Note: the PDK is modified. The flow below ran on ASAP7 with modified .lib files, in which the cells' delays, pin capacitances and power were randomly rescaled. The results are therefore not those of the original ASAP7. The other PDK files (.lef, .gds, wire RC) are unchanged.

`config.mk`:
```
export PLATFORM = asap7
export DESIGN_NAME = id_ex_stage
export DESIGN_NICKNAME = d
export VERILOG_FILES = /design/src/rtl/id_ex_stage.sv
export SDC_FILE = /design/constraint.sdc
export NUM_CORES = 1
export LEC_CHECK = 0
export ABC_CLOCK_PERIOD_IN_PS = 180
export BUFFER_PORTS_ARGS = -buffer_cell BUFx4_ASAP7_75t_R
export CORE_ASPECT_RATIO = 1.5
export CORE_UTILIZATION = 40
export CORNER = TC
export DETAILED_ROUTE_END_ITERATION = 8
export PLACE_DENSITY = 0.72
export SYNTH_ARGS = -nofsm -noshare
export SYNTH_HDL_FRONTEND = slang
export SYNTH_SLANG_ARGS = --single-unit
export TC_NLDM_LIB_FILES = /design/modified/asap7sc7p5t_AO_RVT_TT_nldm_211120.lib /design/modified/asap7sc7p5t_INVBUF_RVT_TT_nldm_220122.lib /design/modified/asap7sc7p5t_OA_RVT_TT_nldm_211120.lib /design/modified/asap7sc7p5t_SIMPLE_RVT_TT_nldm_211120.lib /design/modified/asap7sc7p5t_SEQ_RVT_TT_nldm_220123.lib
```
`constraint.sdc`:
```
# times in ps, capacitances in fF
create_clock -name clock -period 180 [get_ports clock]
set_clock_uncertainty 5 [all_clocks]
set_input_delay 18 -clock clock [delete_from_list [all_inputs] [get_ports clock]]
set_output_delay 18 -clock clock [all_outputs]
set_load 2 [all_outputs]
```
`src/rtl/id_ex_stage.sv`:
```
// ID/EX pipeline register with a skid entry so in_ready never depends combinationally on out_ready.
// Optional stall/bubble performance counters are enabled by defining ID_EX_STAGE_PERF_EN.
`default_nettype none

module id_ex_stage #(
   parameter int XLEN  = 32,
   parameter int RA_W  = 5,
   parameter int WB_W  = 2,
   parameter int M_W   = 3,
   parameter int CNT_W = 32
) (
   input  logic            clock,
   input  logic            reset,
   input  logic            flush,
   input  logic            in_valid,
   output logic            in_ready,
   input  logic [WB_W-1:0] ctlwb_in,
   input  logic [M_W-1:0]  ctlm_in,
   input  logic [3:0]      ctlex_in,
   input  logic [XLEN-1:0] npc_in,
   input  logic [XLEN-1:0] rdata1_in,
   input  logic [XLEN-1:0] rdata2_in,
   input  logic [XLEN-1:0] imm_in,
   input  logic [RA_W-1:0] rt_in,
   input  logic [RA_W-1:0] rd_in,
   output logic            out_valid,
   input  logic            out_ready,
   output logic [WB_W-1:0] wb_ctl,
   output logic [M_W-1:0]  m_ctl,
   output logic            regdst,
   output logic            alusrc,
   output logic [1:0]      aluop,
   output logic [XLEN-1:0] npc,
   output logic [XLEN-1:0] rdata1,
   output logic [XLEN-1:0] rdata2,
   output logic [XLEN-1:0] imm,
   output logic [RA_W-1:0] rt,
   output logic [RA_W-1:0] rd
`ifdef ID_EX_STAGE_PERF_EN
   ,
   output logic [CNT_W-1:0] stall_cnt,
   output logic [CNT_W-1:0] bubble_cnt
`endif
);

   typedef struct packed {
      logic [WB_W-1:0] wb;
      logic [M_W-1:0]  m;
      logic [3:0]      ex;
      logic [XLEN-1:0] npc;
      logic [XLEN-1:0] rdata1;
      logic [XLEN-1:0] rdata2;
      logic [XLEN-1:0] imm;
      logic [RA_W-1:0] rt;
      logic [RA_W-1:0] rd;
   } bundle_t;

   bundle_t main_q;
   bundle_t skid_q;
   bundle_t in_bundle;
   logic    main_valid;
   logic    skid_valid;
   logic    accept;
   logic    retire;

   assign in_bundle = '{wb: ctlwb_in, m: ctlm_in, ex: ctlex_in, npc: npc_in,
                        rdata1: rdata1_in, rdata2: rdata2_in, imm: imm_in,
                        rt: rt_in, rd: rd_in};

   assign in_ready = ~skid_valid;
   assign accept   = in_valid & in_ready;
   assign retire   = main_valid & out_ready;

   always_ff @(posedge clock) begin
      if (!reset) begin
         main_valid <= 1'b0;
         skid_valid <= 1'b0;
         main_q     <= '0;
         skid_q     <= '0;
      end else if (flush) begin
         main_valid <= 1'b0;
         skid_valid <= 1'b0;
      end else if (main_valid && !retire) begin
         // Main is stalled: a new bundle can only park in the skid entry.
         if (accept) begin
            skid_q     <= in_bundle;
            skid_valid <= 1'b1;
         end
      end else if (skid_valid) begin
         // in_ready is low here, so no accept can collide with the skid move.
         main_q     <= skid_q;
         main_valid <= 1'b1;
         skid_valid <= 1'b0;
      end else if (accept) begin
         main_q     <= in_bundle;
         main_valid <= 1'b1;
      end else begin
         main_valid <= 1'b0;
      end
   end

   assign out_valid = main_valid;
   assign wb_ctl    = main_valid ? main_q.wb : '0;
   assign m_ctl     = main_valid ? main_q.m  : '0;
   assign regdst    = main_valid & main_q.ex[3];
   assign aluop     = main_valid ? main_q.ex[2:1] : 2'b00;
   assign alusrc    = main_valid & main_q.ex[0];
   assign npc       = main_q.npc;
   assign rdata1    = main_q.rdata1;
   assign rdata2    = main_q.rdata2;
   assign imm       = main_q.imm;
   assign rt        = main_q.rt;
   assign rd        = main_q.rd;

`ifdef ID_EX_STAGE_PERF_EN
   always_ff @(posedge clock) begin
      if (!reset) begin
         stall_cnt  <= '0;
         bubble_cnt <= '0;
      end else begin
         if (main_valid && !out_ready && (stall_cnt != {CNT_W{1'b1}}))
            stall_cnt <= stall_cnt + 1'b1;
         if (!main_valid && out_ready && (bubble_cnt != {CNT_W{1'b1}}))
            bubble_cnt <= bubble_cnt + 1'b1;
      end
   end
`endif

endmodule

`default_nettype wire

```
`asap7_excerpts/config.mk`:
```
# From asap7/config.mk (excerpt)
# A value set with ?= is a default, which the design's own settings replace.
export DONT_USE_CELLS          = *x1p*_ASAP7* *xp*_ASAP7*
export DONT_USE_CELLS          += SDF* ICG*
export PLACE_DENSITY ?= 0.60
export MIN_ROUTING_LAYER       ?= M2
export MIN_CLK_ROUTING_LAYER   ?= M4
export MAX_ROUTING_LAYER       ?= M7
```
`asap7_excerpts/tech.lef`:
```
# From asap7/lef/asap7_tech_1x_201209.lef (excerpt)
LAYER M2
  TYPE ROUTING ;
  DIRECTION HORIZONTAL ;
  WIDTH 0.018 ;
  PITCH 0.045 0.036 ;
END M2
LAYER M3
  TYPE ROUTING ;
  DIRECTION VERTICAL ;
  PITCH 0.036 ;
  WIDTH 0.018 ;
END M3
LAYER M4
  TYPE ROUTING ;
  DIRECTION HORIZONTAL ;
  PITCH 0.048 ;
  WIDTH 0.024 ;
END M4
LAYER M5
  TYPE ROUTING ;
  DIRECTION VERTICAL ;
  PITCH 0.048 ;
  WIDTH 0.024 ;
END M5
LAYER M6
  TYPE ROUTING ;
  DIRECTION HORIZONTAL ;
  PITCH 0.064 ;
  WIDTH 0.032 ;
END M6
LAYER M7
  TYPE ROUTING ;
  DIRECTION VERTICAL ;
  PITCH 0.064 ;
  WIDTH 0.032 ;
  TYPE ROUTING ;
  DIRECTION VERTICAL ;
END M7
# From asap7/lef/asap7sc7p5t_28_R_1x_220121a.lef (excerpt)
SITE asap7sc7p5t
  CLASS CORE ;
  SIZE 0.054 BY 0.270 ;
END asap7sc7p5t
```
`asap7_excerpts/setRC.tcl`:
```
# From asap7/setRC.tcl (excerpt)
# kohm/um and fF/um, for estimates until the routed wires are extracted.
set_layer_rc -layer M2 -resistance 4.62311E-02 -capacitance 1.84542E-01
set_layer_rc -layer M3 -resistance 3.63251E-02 -capacitance 1.53955E-01
set_layer_rc -layer M4 -resistance 2.03083E-02 -capacitance 1.89434E-01
set_layer_rc -layer M5 -resistance 1.93005E-02 -capacitance 1.71593E-01
set_layer_rc -layer M6 -resistance 1.18619E-02 -capacitance 1.76146E-01
set_layer_rc -layer M7 -resistance 1.25311E-02 -capacitance 1.47030E-01
set_wire_rc -signal -resistance 3.23151E-02 -capacitance 1.73323E-01
set_wire_rc -clock -resistance 5.13971E-02 -capacitance 1.44549E-01
```
`asap7_excerpts/modified/cells.lib`:
```
/* modified .lib: these are not the original PDK's values */
/* An excerpt, not the whole library; the values are the modified ones that the flow read. It holds,
   for a selection of cell families, the type with the most instances after synthesis (run 1). Some
   cells of the worst setup path after layout (run 1) are included. Delay tables are given for some
   arcs of that path, cut to the rows and columns near its slews and loads. Of an arc's conditions,
   only those that set its delay on the path are kept. Further tables are examples, with their first
   few index points only. All files have the units and conditions of the first. Everything else is
   left out. */
/* /design/modified/asap7sc7p5t_AO_RVT_TT_nldm_211120.lib (modified) */
library (asap7sc7p5t_AO_RVT_TT_nldm_211120) {
  delay_model : table_lookup;
  capacitive_load_unit (1,ff);
  leakage_power_unit : "1pW";
  time_unit : "1ps";
  voltage_unit : "1V";
  nom_voltage : 0.7;
  lu_table_template (delay_template_7x7_x1) {
    variable_1 : input_net_transition;
    variable_2 : total_output_net_capacitance;
  }
  cell (AOI211x1_ASAP7_75t_R) {
    area : 0.17496;
    leakage_power () {
      value : 149.182;
    }
    pin (Y) {
      direction : output;
      function : "(!A1 * !B * !C) + (!A2 * !B * !C)";
      timing () {
        related_pin : "A1";
        timing_sense : negative_unate;
        timing_type : combinational;
        cell_rise (delay_template_7x7_x1) {
          index_1 ("5, 10");
          index_2 ("0.72, 1.44, 2.88");
          values ( \
            "8.90102, 11.7125, 17.3044", \
            "9.77403, 12.5931, 18.1949" \
          );
        }
      }
    }
    pin (A1) {
      direction : input;
      capacitance : 0.788498;
      rise_capacitance : 0.780827;
      fall_capacitance : 0.788498;
    }
    pin (A2) {
      direction : input;
      capacitance : 0.868856;
      rise_capacitance : 0.853703;
      fall_capacitance : 0.868856;
    }
    pin (B) {
      direction : input;
      capacitance : 0.845445;
      rise_capacitance : 0.832284;
      fall_capacitance : 0.845445;
    }
    pin (C) {
      direction : input;
      capacitance : 0.925622;
      rise_capacitance : 0.925622;
      fall_capacitance : 0.92497;
    }
  }
}
/* /design/modified/asap7sc7p5t_INVBUF_RVT_TT_nldm_220122.lib (modified) */
library (asap7sc7p5t_INVBUF_RVT_TT_nldm_211120) {
  lu_table_template (delay_template_7x7_x1) {
    variable_1 : input_net_transition;
    variable_2 : total_output_net_capacitance;
  }
  cell (BUFx12f_ASAP7_75t_R) {
    area : 0.26244;
    pin (Y) {
      direction : output;
      function : "A";
      timing () {
        related_pin : "A";
        timing_sense : positive_unate;
        timing_type : combinational;
        cell_fall (delay_template_7x7_x1) {
          index_1 ("5, 10, 20, 40");
          index_2 ("11.52, 23.04");
          values ( \
            "14.7047, 17.8154", \
            "16.1858, 19.3118", \
            "18.9448, 22.0491", \
            "23.7197, 26.9098" \
          );
        }
      }
    }
    pin (A) {
      direction : input;
      capacitance : 2.06173;
      rise_capacitance : 2.06173;
      fall_capacitance : 2.06044;
    }
  }
  cell (BUFx2_ASAP7_75t_R) {
    area : 0.0729;
    leakage_power () {
      value : 279.673;
    }
    pin (Y) {
      direction : output;
      function : "A";
    }
    pin (A) {
      direction : input;
      capacitance : 0.470166;
      rise_capacitance : 0.470166;
      fall_capacitance : 0.470122;
    }
  }
  cell (BUFx6f_ASAP7_75t_R) {
    area : 0.1458;
    pin (Y) {
      direction : output;
      function : "A";
      timing () {
        related_pin : "A";
        timing_sense : positive_unate;
        timing_type : combinational;
        cell_fall (delay_template_7x7_x1) {
          index_1 ("20, 40");
          index_2 ("2.88, 5.76, 11.52");
          values ( \
            "16.7957, 18.5483, 21.5249", \
            "21.5462, 23.3858, 26.4658" \
          );
        }
      }
    }
    pin (A) {
      direction : input;
      capacitance : 1.05853;
      rise_capacitance : 1.05749;
      fall_capacitance : 1.05853;
    }
  }
  cell (INVx1_ASAP7_75t_R) {
    area : 0.04374;
    leakage_power () {
      value : 76.7382;
    }
    pin (Y) {
      direction : output;
      function : "!A";
    }
    pin (A) {
      direction : input;
      capacitance : 0.700519;
      rise_capacitance : 0.700519;
      fall_capacitance : 0.700201;
    }
  }
  cell (INVx5_ASAP7_75t_R) {
    area : 0.10206;
    pin (Y) {
      direction : output;
      function : "!A";
      timing () {
        related_pin : "A";
        timing_sense : negative_unate;
        timing_type : combinational;
        cell_fall (delay_template_7x7_x1) {
          index_1 ("10, 20, 40");
          index_2 ("2.88, 5.76");
          values ( \
            "4.49638, 5.88086", \
            "5.8494, 7.73812", \
            "7.62268, 10.2662" \
          );
        }
      }
    }
    pin (A) {
      direction : input;
      capacitance : 3.28546;
      rise_capacitance : 3.28485;
      fall_capacitance : 3.28546;
    }
  }
}
/* /design/modified/asap7sc7p5t_OA_RVT_TT_nldm_211120.lib (modified) */
library (asap7sc7p5t_OA_RVT_TT_nldm_211120) {
  lu_table_template (delay_template_7x7_x1) {
    variable_1 : input_net_transition;
    variable_2 : total_output_net_capacitance;
  }
  power_lut_template (power_template_7x7_x1) {
    variable_1 : input_transition_time;
    variable_2 : total_output_net_capacitance;
  }
  cell (OA211x2_ASAP7_75t_R) {
    area : 0.11664;
    leakage_power () {
      value : 424.635;
    }
    pin (Y) {
      direction : output;
      function : "(A1 * B * C) + (A2 * B * C)";
      timing () {
        related_pin : "B";
        timing_sense : positive_unate;
        timing_type : combinational;
        when : "(A1 * !A2 * C)";
        cell_rise (delay_template_7x7_x1) {
          index_1 ("5, 10");
          index_2 ("1.44, 2.88");
          values ( \
            "22.8495, 26.3739", \
            "23.9357, 27.4564" \
          );
        }
      }
      internal_power () {
        related_pin : "C";
        when : "(!A1 * A2 * B)";
        rise_power (power_template_7x7_x1) {
          index_1 ("5, 10, 20");
          index_2 ("1.44, 2.88");
          values ( \
            "0.213468, 0.220479", \
            "0.211232, 0.218402", \
            "0.209639, 0.216259" \
          );
        }
      }
    }
    pin (A1) {
      direction : input;
      capacitance : 0.590591;
      rise_capacitance : 0.584579;
      fall_capacitance : 0.590591;
    }
    pin (A2) {
      direction : input;
      capacitance : 0.625459;
      rise_capacitance : 0.625148;
      fall_capacitance : 0.625459;
    }
    pin (B) {
      direction : input;
      capacitance : 0.476513;
      rise_capacitance : 0.476513;
      fall_capacitance : 0.468934;
    }
    pin (C) {
      direction : input;
      capacitance : 0.489389;
      rise_capacitance : 0.489389;
      fall_capacitance : 0.478986;
    }
  }
}
/* /design/modified/asap7sc7p5t_SIMPLE_RVT_TT_nldm_211120.lib (modified) */
library (asap7sc7p5t_SIMPLE_RVT_TT_nldm_211120) {
  lu_table_template (delay_template_7x7_x1) {
    variable_1 : input_net_transition;
    variable_2 : total_output_net_capacitance;
  }
  power_lut_template (power_template_7x7_x1) {
    variable_1 : input_transition_time;
    variable_2 : total_output_net_capacitance;
  }
  cell (AND4x1_ASAP7_75t_R) {
    area : 0.10206;
    leakage_power () {
      value : 236.768;
    }
    pin (Y) {
      direction : output;
      function : "(A * B * C * D)";
      timing () {
        related_pin : "A";
        timing_sense : positive_unate;
        timing_type : combinational;
        cell_rise (delay_template_7x7_x1) {
          index_1 ("5, 10");
          index_2 ("0.72, 1.44, 2.88");
          values ( \
            "17.4347, 20.1655, 24.7866", \
            "18.1819, 20.9361, 25.5232" \
          );
        }
      }
    }
    pin (A) {
      direction : input;
      capacitance : 0.564889;
      rise_capacitance : 0.56379;
      fall_capacitance : 0.564889;
    }
    pin (B) {
      direction : input;
      capacitance : 0.524895;
      rise_capacitance : 0.524895;
      fall_capacitance : 0.514111;
    }
    pin (C) {
      direction : input;
      capacitance : 0.521839;
      rise_capacitance : 0.521839;
      fall_capacitance : 0.509285;
    }
    pin (D) {
      direction : input;
      capacitance : 0.53939;
      rise_capacitance : 0.53939;
      fall_capacitance : 0.527062;
    }
  }
  cell (NAND2x1_ASAP7_75t_R) {
    area : 0.08748;
    leakage_power () {
      value : 151.451;
    }
    pin (Y) {
      direction : output;
      function : "(!A) + (!B)";
      internal_power () {
        related_pin : "B";
        rise_power (power_template_7x7_x1) {
          index_1 ("5, 10, 20");
          index_2 ("0.72, 1.44");
          values ( \
            "0.164811, 0.171367", \
            "0.158327, 0.163464", \
            "0.151913, 0.155821" \
          );
        }
      }
    }
    pin (A) {
      direction : input;
      capacitance : 0.990183;
      rise_capacitance : 0.990183;
      fall_capacitance : 0.953971;
    }
    pin (B) {
      direction : input;
      capacitance : 0.990331;
      rise_capacitance : 0.988843;
      fall_capacitance : 0.990331;
    }
  }
  cell (NAND2x2_ASAP7_75t_R) {
    area : 0.1458;
    pin (Y) {
      direction : output;
      function : "(!A) + (!B)";
      timing () {
        related_pin : "B";
        timing_sense : negative_unate;
        timing_type : combinational;
        cell_rise (delay_template_7x7_x1) {
          index_1 ("10, 20");
          index_2 ("1.44, 2.88, 5.76");
          values ( \
            "7.10355, 9.20853, 13.2635", \
            "9.28105, 11.6743, 15.733" \
          );
        }
      }
    }
    pin (A) {
      direction : input;
      capacitance : 1.92205;
      rise_capacitance : 1.92205;
      fall_capacitance : 1.84754;
    }
    pin (B) {
      direction : input;
      capacitance : 2.03952;
      rise_capacitance : 2.03814;
      fall_capacitance : 2.03952;
    }
  }
  cell (NOR2x1_ASAP7_75t_R) {
    area : 0.08748;
    leakage_power () {
      value : 144.431;
    }
    pin (Y) {
      direction : output;
      function : "(!A * !B)";
      timing () {
        related_pin : "A";
        timing_sense : negative_unate;
        timing_type : combinational;
        cell_rise (delay_template_7x7_x1) {
          index_1 ("5, 10");
          index_2 ("0.72, 1.44, 2.88");
          values ( \
            "6.93212, 9.02769, 13.156", \
            "8.05518, 10.1673, 14.3171" \
          );
        }
      }
    }
    pin (A) {
      direction : input;
      capacitance : 1.12152;
      rise_capacitance : 1.07939;
      fall_capacitance : 1.12152;
    }
    pin (B) {
      direction : input;
      capacitance : 1.13924;
      rise_capacitance : 1.13924;
      fall_capacitance : 1.13648;
    }
  }
  cell (OR5x1_ASAP7_75t_R) {
    area : 0.11664;
    leakage_power () {
      value : 130.598;
    }
    pin (Y) {
      direction : output;
      function : "(A) + (B) + (C) + (D) + (E)";
      timing () {
        related_pin : "D";
        timing_sense : positive_unate;
        timing_type : combinational;
        cell_fall (delay_template_7x7_x1) {
          index_1 ("5, 10");
          index_2 ("0.72, 1.44, 2.88");
          values ( \
            "37.5403, 41.3377, 47.4561", \
            "38.4938, 42.3105, 48.4037" \
          );
        }
      }
    }
    pin (A) {
      direction : input;
      capacitance : 0.60966;
      rise_capacitance : 0.60966;
      fall_capacitance : 0.60805;
    }
    pin (B) {
      direction : input;
      capacitance : 0.554207;
      rise_capacitance : 0.540624;
      fall_capacitance : 0.554207;
    }
    pin (C) {
      direction : input;
      capacitance : 0.552247;
      rise_capacitance : 0.538275;
      fall_capacitance : 0.552247;
    }
    pin (D) {
      direction : input;
      capacitance : 0.55299;
      rise_capacitance : 0.539308;
      fall_capacitance : 0.55299;
    }
    pin (E) {
      direction : input;
      capacitance : 0.597014;
      rise_capacitance : 0.582341;
      fall_capacitance : 0.597014;
    }
  }
}
/* /design/modified/asap7sc7p5t_SEQ_RVT_TT_nldm_220123.lib (modified) */
library (asap7sc7p5t_SEQ_RVT_TT_nldm_220123) {
  lu_table_template (delay_template_7x7) {
    variable_1 : input_net_transition;
    variable_2 : total_output_net_capacitance;
  }
  power_lut_template (passive_power_template_7x1) {
    variable_1 : input_transition_time;
  }
  cell (DFFHQNx1_ASAP7_75t_R) {
    area : 0.2916;
    leakage_power () {
      value : 356.092;
    }
    pin (QN) {
      direction : output;
      function : "IQN";
      timing () {
        related_pin : "CLK";
        timing_sense : non_unate;
        timing_type : rising_edge;
        cell_rise (delay_template_7x7) {
          index_1 ("10, 20, 40");
          index_2 ("1.44, 2.88, 5.76");
          values ( \
            "30.4891, 35.0138, 42.5982", \
            "32.3472, 36.8714, 44.4563", \
            "35.4269, 39.9543, 47.5368" \
          );
        }
      }
    }
    pin (CLK) {
      direction : input;
      capacitance : 0.474736;
      rise_capacitance : 0.474467;
      fall_capacitance : 0.474736;
      internal_power () {
        when : "(!D * !QN)";
        fall_power (passive_power_template_7x1) {
          index_1 ("5, 10, 20");
          values ( \
            "0.900924, 0.895536, 0.886274" \
          );
        }
      }
    }
    pin (D) {
      direction : input;
      capacitance : 0.558822;
      rise_capacitance : 0.558822;
      fall_capacitance : 0.555706;
    }
    ff (IQN,IQNN) {
      clocked_on : "CLK";
      next_state : "!D";
    }
  }
}
```
# results with the modified .lib
Word level (Yosys, flattened, before mapping)
Cells that the tools add are included. Widths: inputs -> output; s select.

Bitwise gates (word level): 8. Muxes and demuxes: 7. Reduce and logical (&&, ||, !) cells: 7.

Operators by type and width (count): $mux 147 (2); $reduce_and 3->1 (2); $and 1x1->1 (4); $mux 2 (2); $not 1->1 (4); $mux 3 (1); $reduce_or 3->1 (1); $mux 1 (2); $reduce_bool 2->1 (1); $reduce_or 2->1 (1); $logic_and 1x1->1 (1); $logic_not 1->1 (1).

Logic and storage cells: 42. Register bits after elaboration: 296.

Logic depth before layout (Yosys ltp)
Gate-level depths: netlist (run 1).

Word-level depth: 5. Gate-level depth with buffers: 7. Gate-level depth less buffers: 4.

Worst setup path after synthesis (run 1)
No wires, ideal clock.

Path type: flip-flop to flip-flop. Start point: register skid_valid. End point: register skid_q[120] (netlist name). Cell stages (with the launch flop): 8. Arrival time: 170.8 ps. Path slack: -6.2 ps. Required time: 164.6 ps. Buffers on the path: 3. Cell sequence: DFFHQNx1 INVx1 OR5x1 BUFx3 BUFx4f BUFx4f NAND2x1 OA211x2.

Word-level cells in the longest chain between the ends: 3.

RTL lines: start, declared (RTL line 62) `logic skid_valid;`; start signal, assigned (RTL line 77) `skid_valid <= 1'b0;`; start signal, assigned (RTL line 82) `skid_valid <= 1'b0;`; start signal, assigned (RTL line 87) `skid_valid <= 1'b1;`; $not 1->1 (RTL line 70) `assign in_ready = ~skid_valid;`; $and 1x1->1 (RTL line 71) `assign accept = in_valid & in_ready;`; $reduce_and 3->1 (no source line); end signal, assigned (RTL line 86) `skid_q <= in_bundle;`; end, declared (RTL line 59) `bundle_t skid_q;`.

No other way between the ends. A chain may end at the register's enable or synchronous reset.

Final worst setup path (run 1)
Start point: register skid_valid. End point: register skid_q[27] (netlist name).

Same word-level chain as after synthesis.

The excerpt's cells in the synthesized netlist (run 1)
Instances and area: DFFHQNx1 (count 296, area 86.314 µm²); OA211x2 (count 295, area 34.409 µm²); NAND2x1 (count 295, area 25.807 µm²); BUFx2 (count 238, area 17.350 µm²); NOR2x1 (count 157, area 13.734 µm²); INVx1 (count 142, area 6.211 µm²); BUFx6f (count 4, area 0.583 µm²); AOI211x1 (count 1, area 0.175 µm²); OR5x1 (count 1, area 0.117 µm²); AND4x1 (count 1, area 0.102 µm²); other types (3) (count 174, area 17.656 µm²); all cells (count 1604, area 202.458 µm²).

Cell delays on the worst setup path of the routed design (run 1)
Loads are pin plus wire capacitance. Wire resistance can move a delay away from a plain table lookup.

Path type: flip-flop to flip-flop. Launch clock arrival: 62.8 ps.

Arcs: DFFHQNx1 (timing arc CLK -> QN, transitions rise -> rise, input wire delay 0.0 ps, input slew 13.6 ps, fanout 2, load 4.06 fF, arc delay 38.6 ps); INVx5 (timing arc A -> Y, transitions rise -> fall, input wire delay 0.3 ps, input slew 27.6 ps, fanout 2, load 1.56 fF, arc delay 5.5 ps); OR5x1 (timing arc D -> Y, transitions fall -> fall, input wire delay 0.2 ps, input slew 5.6 ps, fanout 2, load 2.82 fF, arc delay 47.2 ps); BUFx6f (timing arc A -> Y, transitions fall -> fall, input wire delay 0.1 ps, input slew 26.6 ps, fanout 4, load 8.91 fF, arc delay 20.7 ps); BUFx12f (timing arc A -> Y, transitions fall -> fall, input wire delay 0.8 ps, input slew 13.8 ps, fanout 8, load 18.54 fF, arc delay 16.3 ps); BUFx12f (timing arc A -> Y, transitions fall -> fall, input wire delay 6.7 ps, input slew 25.4 ps, fanout 8, load 15.78 fF, arc delay 21.0 ps); NAND2x2 (timing arc B -> Y, transitions fall -> rise, input wire delay 0.9 ps, input slew 12.9 ps, fanout 1, load 0.87 fF, arc delay 6.9 ps); OA211x2 (timing arc B -> Y, transitions rise -> rise, input wire delay 0.1 ps, input slew 9.4 ps, fanout 1, load 0.67 fF, arc delay 21.9 ps).

Arrival time: 250.0 ps. Required time: 228.5 ps. Path slack: -21.5 ps.

# results with the modified .lib
==> out/qor.csv, run 1 <==
metric,value,unit
"Min Clock Period, post-route",201,ps
final hold viol count,0,
die width,20.4,µm
R2R depth,7,
via count,15600,
grt ovf,0,
CP Max Fanout,8,
hold depth,3,
clock tree buffer depth,3,
Hold Path Sink,imm[14],
max frequency,4960,MHz
Syn-to-layout area delta,37.5,%
fillcell total,2200,
crit path launch type,register,
Buf/Inv on CP,4,
count of cell types in the netlist,13,
syn_nets,1756,
Row Count,101,
I/O pin count,301,
CP cell instances,INVx5 -> OR5x1 -> BUFx6f -> BUFx12f -> BUFx12f -> NAND2x2 -> OA211x2,
Sum Neg Setup Slack,-3561,ps
worst r2r dst,skid_q[27],
Yosys reg bits,296,
drt drc,0,
status,"complete, but fails checks",
clk root buf,BUFx8,
Hold Startpoint,reset,
Final setup viols,290,
Slew headroom,78.5,%
# nets final,2283,
Critical Path RT,229,ps
die height,29.6,µm
initial DRC count,319,
TritonCTS clock tree,done,
clock-pin slew on the worst setup and hold paths,14,ps
DP HPWL,3.08,mm
WS Path Type,reg -> reg,
crit share post-route,112,%
fraction of layout cells with a size suffix above 1,63.1,%
failing checks,setup timing,
slew of the pin with the lowest slew margin,68.7,ps
Crit path max-delay family,buffers and inverters,
Max stage delay on crit path,47,ps
Multi-input gate area,95.3,µm²
"Top cell by count, worst path",BUFx12f,
worst reg2reg startpoint,skid_valid,
Pins Over Slew Limit,0,
IO Port Bufs,300,
core area,499,µm²
LEAKAGE,0.639,µW
worst setup margin,-21.5,ps
placed cell area,231,µm²
Syn Std Cell Area,202,µm²
drt via density,6.65,
Avg WL per Cell,2.05,µm
Tot GR Track Use,9.18,%
yosys warns,1,
worst hold-check path type,in -> reg,
TritonRoute pass-1 iters,4,
first-pass GRT wire length,7.38,mm
MaxCap Viol Count,0,
PwrDens,20200,nW/µm²
initial core utilization,40.6,%
Seq. cell area,86.3,µm²
die area,602,µm²
GP Congestion,0.549,
Final ANT Viol Nets,0,
largest net degree at the start of global routing,38,
CTS Buf Count,17,
Crit. End Element,register,
H-tree depth,1,
unrepaired setup endpoints after global routing,yes,
TritonCTS Sinks,296,
syn avg cell area,0.126,µm²
Detailed Route WL,4.80,mm
Critical Path AT,250,ps
post-route cell area,278,µm²
Worst-Skew Late Latency,63,ps
n_diodes,0,
Syn Inst Count,1604,
Max VDD drop,10.7,mV
post-synthesis sequential area ratio,42.6,%
number of global-route vias before repair,14800,
Crit-path slowest cell,OR5x1,
Power Total,5620,µW
"reg-to-reg slack, setup",-21,ps
[synthesized netlist by cell type (all sizes together)]
master / number / area, µm²
OA21: 147 / 15.0
BUF: 269 / 20.6
AOI211: 1 / 0.175
INV: 142 / 6.21
AND4: 1 / 0.102
NOR2: 157 / 13.7
OR5: 1 / 0.117
DFFHQN: 296 / 86.3
OA211: 295 / 34.4
NAND2: 295 / 25.8
[per-layer routing]
layer	part of all wire (%)	global-route usage [%]	wire, µm	vias to the layer above
M1	-	-	-	6206
M2	38	21.2	1830	8348
M3	49	18.9	2350	886
M4	9.9	2.45	475	140
M5	3.0	2.03	145	0
M6	0	0	0	0
M7	0	0	0	-
[cells by family (layout without fill, tap and decap cells)]
| group | Yosys count | after routing | synth area share [%] |
|---|---|---|---|
| buffers and inverters | 411 | 947 | 13.2 |
| and+or+nand+nor | 454 | 454 | 19.6 |
| AOI/OAI and AO/OA | 443 | 443 | 24.5 |
| DFF | 296 | 296 | 42.6 |
[sequential cells by signal, summed over array words and instances (netlist names)]
register and count:
imm 32, rdata2 32, rd 5, main_q 9
skid_valid 1, npc 32, skid_q 147, out_valid 1
rdata1 32, rt 5
[cells in the final DEF, fill, tap and decap left out, types with 20 or more instances in the layout]
cell / n
INVx1: 140
BUFx2: 298
NAND2x2: 93
OA21x2: 147
DFFHQNx1: 296
BUFx3: 85
NOR2x1: 148
OA211x2: 295
BUFx12f: 44
NAND2x1: 202
BUFx6f: 42
BUFx4: 292
BUFx4f: 20
[per-stage QoR]
stage / hold WS [ps] / util, % / worst slack [ps] / cells
finish: 4.56 / 55.8 / -21.5 / 2342
global route: 1.93 / 55.8 / -26.3 / 2342
CTS: 0.760 / 53.8 / -12.6 / 2305
detailed placement: 44.7 / 46.3 / -20.0 / 1955
global placement: 45.0 / 46.3 / -11.4 / 1955
floorplan: 18.7 / - / -2.69 / 1604
[area by class of cell]
class | count | share of cell area, %
inverters | 142 | 2.26
repair buffers | 777 | 28.2
flip-flops and latches | 296 | 31.0
clock inverters | 5 | 0.120
clock buffers | 23 | 2.03
multi-input cells | 897 | 34.2
well taps | 202 | 2.12
[worst max-delay path by stage]
stage / startpoint / endpoint / slack [ps] / cells past startpoint
final: skid_valid / skid_q[27] / -21 / 7
after global routing: skid_valid / skid_q[76] / -26 / 7
after CTS: skid_valid / rdata2[1] / -13 / 6
after detailed placement: in_valid / skid_q[94] / -20 / 7
after global placement: in_valid / skid_q[123] / -11 / 7
after floorplan: skid_valid / skid_q[120] / -3 / 7
[report_power, final]
group          internal, µW  switching (µW)  leakage [µW]
Sequential             3210            56.9         0.101
Combinational           549             279         0.519
Clock                   864             660        0.0182
Total                  4630             997         0.639
[worst register-to-register path, stage by stage, from the launching register on]
cell,delay [ps]
DFFHQNx1,39
INVx5,6
OR5x1,47
BUFx6f,21
BUFx12f,17
BUFx12f,28
NAND2x2,8
OA211x2,22
[what timing repair did]
item                       CTS  global route
hold buffers               298             0
setup buffers                6            29
gates resized for setup    141           121
pin swaps                   17            38
gates cloned                18            10
setup endpoints to repair  259           301
hold endpoints to repair   260             0
(Power assumes the default switching activity.)
==> run 2: changes to the inputs <==
==> constraint.sdc (replaced) <==
# times in ps, capacitances in fF
create_clock -name clock -period 180 [get_ports clock]
set_clock_uncertainty 5 [all_clocks]
set_input_delay 36 -clock clock [delete_from_list [all_inputs] [get_ports clock]]
set_output_delay 36 -clock clock [all_outputs]
set_load 2 [all_outputs]
# results with the modified .lib
==> run 2 against run 1 <==
Compared with the run above:
- the flow still finishes with violations (setup timing)
- setup slack gained 4.1 ps
- fmax is 2.1% higher
- largest cell class unchanged
- register-to-register slack gained 4 ps
==> out/qor.csv, run 2 (synthesized netlist as in run 1, its figures left out) <==
metric,value,unit
largest net degree at the start of global routing,36,
MaxCap Viol Count,0,
die height,29.6,µm
clk root buf,BUFx8,
worst setup margin,-17.4,ps
via count,14800,
initial core utilization,40.6,%
Final Util,53.6,%
Tot GR Track Use,8.86,%
TritonRoute pass-1 iters,4,
H-tree depth,1,
Final ANT Viol Nets,0,
die width,20.4,µm
max FFs per register,147,
Critical Path RT,232,ps
most frequent cells in the layout,"296 x DFFHQNx1, 295 x NAND2x1, 295 x OA211x2",
LEAKAGE,0.616,µW
Sum Neg Setup Slack,-2796,ps
I/O pin count,301,
drt drc,0,
failing checks,setup timing,
Max VDD drop,9.22,mV
"most common cell after layout, fill and taps aside",DFFHQNx1,
Power Total,5720,µW
Critical Path AT,249,ps
Worst-Skew Late Latency,66,ps
Crit. End Element,register,
unrepaired setup endpoints after global routing,yes,
drt via density,6.74,
slew of the pin with the lowest slew margin,62.2,ps
CTS Buf Count,18,
crit share post-route,110,%
CP Max Fanout,18,
crit path launch type,register,
Syn-to-layout area delta,32.1,%
worst hold-check path type,in -> reg,
first-pass GRT wire length,7.05,mm
"Min Clock Period, post-route",197,ps
final hold viol count,0,
clock-pin slew on the worst setup and hold paths,14,ps
PwrDens,21400,nW/µm²
GP Congestion,0.546,
core area,499,µm²
initial DRC count,281,
clock tree buffer depth,3,
die area,602,µm²
n_diodes,0,
Row Count,101,
DP HPWL,3.09,mm
IO Port Bufs,300,
Avg WL per Cell,2.12,µm
Largest Register,skid_q,
Final setup viols,298,
Slew headroom,80.6,%
status,"complete, but fails checks",
Detailed Route WL,4.67,mm
number of global-route vias before repair,14000,
fillcell total,2215,
TritonCTS Sinks,296,
max frequency,5070,MHz
# nets final,2145,
TritonCTS clock tree,done,
WS Path Type,reg -> reg,
Pins Over Slew Limit,0,
fraction of layout cells with a size suffix above 1,56.1,%
grt ovf,0,
-- run 2: changes by cell type in the layout (fill, tap and decap cells not counted), moves of 4 or more --
cell     change
BUFx2      -152
NAND2x1     +93
NAND2x2     -93
BUFx3       -19
BUFx12f     +15
BUFx6f      +10
BUFx4f       +7
NOR2x1       -4
NOR2x2       +4
-- run 2: metrics by stage --
stage / hold WS [ps] / instances / worst slack, ps / area [µm²]
floorplan: 36.7 / 1604 / -2.69 / 203
global placement: 45.0 / 1952 / -24.9 / 231
detailed placement: 44.6 / 1952 / -28.2 / 231
CTS: 0.00248 / 2156 / -16.9 / 259
global route: 0.377 / 2204 / -20.2 / 267
finish: 4.74 / 2204 / -17.4 / 267
-- run 2: per-layer routing --
layer | up-vias | global-route usage [%] | routed length, µm
M4 | 152 | 2.57 | 475
M6 | 0 | 0 | 0
M7 | - | 0 | 0
M2 | 7928 | 20.6 | 1810
M5 | 0 | 2.22 | 153
M3 | 836 | 17.9 | 2230
M1 | 5930 | - | -
-- run 2: path summary, 6_finish.rpt --
kind                      start          end  slack, ps  depth (start not counted)
hold reg to reg       rdata2[8]    rdata2[8]         45                          2
hold / removal    rdata1_in[20]   skid_q[94]          5                          2
setup / recovery     skid_valid  skid_q[137]        -17                          7
setup reg to reg     skid_valid  skid_q[137]        -17                          7
-- run 2: timing repair --
item	4_1_cts	5_1_grt
hold buffers	131	15
setup buffers	24	27
pin swaps	39	19
gates cloned	20	10
gates resized for setup	129	83
hold endpoints to repair	131	15
endpoints found under the setup margin	201	306
-- run 2: layout make-up --
cell class / count / area (µm²) / share of cell area, %
multi-input cells: 897 / 90.1 / 33.7
well taps: 202 / 5.89 / 2.20
flip-flops and latches: 296 / 86.3 / 32.3
clock inverters: 4 / 0.496 / 0.185
inverters: 142 / 6.28 / 2.35
repair buffers: 638 / 72.0 / 26.9
clock buffers: 25 / 6.31 / 2.36
-- run 2: power by group --
part           internal (µW)  total [µW]  switching (µW)
combinational            549         824             274
sequential              3210        3270            53.8
clock                    961        1630             671
-- run 2: worst max-delay path, cell delays in order (launching register included) --
cell	delay [ps]
DFFHQNx1	33
BUFx6f	15
INVx5	4
OR5x1	39
BUFx6f	24
BUFx6f	26
NAND2x1	10
OA211x2	22
==> run 3: changes to the inputs <==
--- a/config.mk
+++ b/config.mk
@@ -8,10 +8,10 @@
 export ABC_CLOCK_PERIOD_IN_PS = 180
 export BUFFER_PORTS_ARGS = -buffer_cell BUFx4_ASAP7_75t_R
 export CORE_ASPECT_RATIO = 1.5
-export CORE_UTILIZATION = 40
+export CORE_UTILIZATION = 39
 export CORNER = TC
 export DETAILED_ROUTE_END_ITERATION = 8
-export PLACE_DENSITY = 0.72
+export PLACE_DENSITY = 0.71
 export SYNTH_ARGS = -nofsm -noshare
 export SYNTH_HDL_FRONTEND = slang
 export SYNTH_SLANG_ARGS = --single-unit
# results with the modified .lib
==> run 3 against run 2 <==
Compared with the run above:
- the flow still finishes with violations (setup timing)
- non-clock buffer count decreased by 68
- clock power is 7% lower
- total power shrank 3.6%
- final cell count is 3.1% lower
- global-route usage down 0.29 points
- critical path depth stayed put
- register-to-register slack hardly changed
- setup slack better by 0.91 ps
- die area up 2.4%
- sequential share of layout area up 0.62 points
- clock-buffer cell count fell by 2
- hold slack got worse by 3.3 ps
- critical endpoint is now rdata1[10]
- largest cell class unchanged
- highest routed layer unchanged
==> out/qor.csv, run 3 (synthesized netlist as in run 1, its figures left out) <==
metric,value,unit
Power Total,5520,µW
first-pass GRT wire length,7.03,mm
Slew headroom,80.0,%
worst r2r dst,rdata1[10],
Row Count,103,
H-tree depth,1,
GP Congestion,0.541,
Critical Path AT,249,ps
Sum Neg Setup Slack,-2733,ps
I/O pin count,301,
clock tree buffer depth,3,
cell internal pwr,4550,µW
Final ANT Viol Nets,0,
initial DRC count,265,
# nets final,2076,
Syn-to-layout area delta,29.6,%
LEAKAGE,0.610,µW
PwrDens,21000,nW/µm²
unrepaired setup endpoints after global routing,yes,
Critical Path RT,233,ps
TritonCTS clock tree,done,
worst hold-check path type,in -> reg,
die height,29.9,µm
Worst-Skew Late Latency,64,ps
TritonCTS Sinks,296,
drt drc,0,
Final setup viols,305,
core area,517,µm²
die width,20.6,µm
Detailed Route WL,4.62,mm
Hold Startpoint,npc_in[26],
clk root buf,BUFx8,
Clk pwr share,27.4,%
worst setup margin,-16.5,ps
initial core utilization,39.2,%
MaxCap Viol Count,0,
Max VDD drop,9.83,mV
Hold Path Sink,skid_q[132],
Comb power frac,13.4,%
slew of the pin with the lowest slew margin,64.1,ps
"Min Clock Period, post-route",196,ps
number of global-route vias before repair,13700,
max FFs per register,147,
TritonRoute pass-1 iters,4,
sw power,966,µW
fillcell total,2309,
WS Path Type,reg -> reg,
crit share post-route,109,%
Tot GR Track Use,8.57,%
Seq pwr share,59.2,%
drt via density,6.86,
crit path launch type,register,
largest net degree at the start of global routing,37,
via count,14700,
"reg-to-reg slack, setup",-16,ps
status,"complete, but fails checks",
fraction of layout cells with a size suffix above 1,57.2,%
Largest Register,skid_q,
"most common cell after layout, fill and taps aside",DFFHQNx1,
worst hold margin,1.47,ps
IO Port Bufs,300,
worst reg2reg startpoint,skid_valid,
placed cell area,230,µm²
n_diodes,0,
clock-pin slew on the worst setup and hold paths,17,ps
DP HPWL,3.10,mm
Crit. End Element,register,
failing checks,setup timing,
Worst Setup SP,skid_valid,
final hold viol count,0,
post-route cell area,262,µm²
die area,616,µm²
Pins Over Slew Limit,0,
R2R depth,7,
max frequency,5090,MHz
CTS Buf Count,17,
most frequent cells in the layout,"296 x DFFHQNx1, 295 x OA211x2, 291 x BUFx4",
CP Max Fanout,11,
Switching Share,17.5,%
Avg WL per Cell,2.16,µm
grt ovf,0,
hold depth,2,
run 3: cell types whose count changed in the layout (fill, tap and decap cells not counted), sizes merged:
cell / change
INV: -1
CKINVDC: -1
BUF: -70
run 3: through the flow:
step	std cells	util (%)	setup WS [ps]
after floorplan	1604	-	-2.69
after global placement	1939	44.5	-26.6
after detailed placement	1939	44.5	-28.8
after CTS	2077	48.8	-16.8
after global routing	2136	50.8	-24.0
final	2136	50.8	-16.5
run 3: final cells by class:
type	count	area, µm²	area share [%]
multi-input cells	897	93.1	35.5
flip-flops and latches	296	86.3	32.9
repair buffers	570	64.8	24.7
inverters	142	6.28	2.40
well taps	206	6.01	2.29
clock buffers	23	5.67	2.16
clock inverters	2	0.175	0.0667
run 3: what timing repair did:
item	4_1_cts	5_1_grt
setup buffers	22	11
endpoints found under the hold margin	69	42
hold buffers	70	42
endpoints found under the setup margin	171	305
pin swaps	19	37
gates resized for setup	137	117
gates cloned	21	12
run 3: power by group through the flow:
| stage | logic [µW] | registers, µW | clock network (µW) |
|---|---|---|---|
| 2_1_floorplan | 389 | 3350 | 0 |
| 3_3_place_gp | 614 | 3350 | 0 |
| 3_5_place_dp | 616 | 3350 | 0 |
| 4_1_cts | 703 | 3270 | 1530 |
| 5_1_grt | 764 | 3270 | 1580 |
| 6_report | 737 | 3270 | 1510 |
run 3: worst max path at each step:
stage / slack, ps / end
CTS: -17 / wb_ctl[1]
detailed placement: -29 / skid_q[25]
finish: -16 / rdata1[10]
global route: -24 / rdata1[10]
global placement: -27 / skid_q[66]
floorplan: -3 / skid_q[120]
run 3: per-layer routing:
metal	vias up	global-route usage, %	routed length (µm)
M2	7885	19.9	1790
M5	0	1.98	141
M4	144	2.19	419
M3	835	17.5	2270
M7	-	0	0
M6	0	0	0
M1	5789	-	-
run 3: worst max-delay path: stages (launching register included):
cell      delay, ps
DFFHQNx1         40
BUFx6f           17
AOI211x1         16
BUFx10           23
BUFx12f          18
BUFx12f          14
OA211x2          29
OA21x2           20
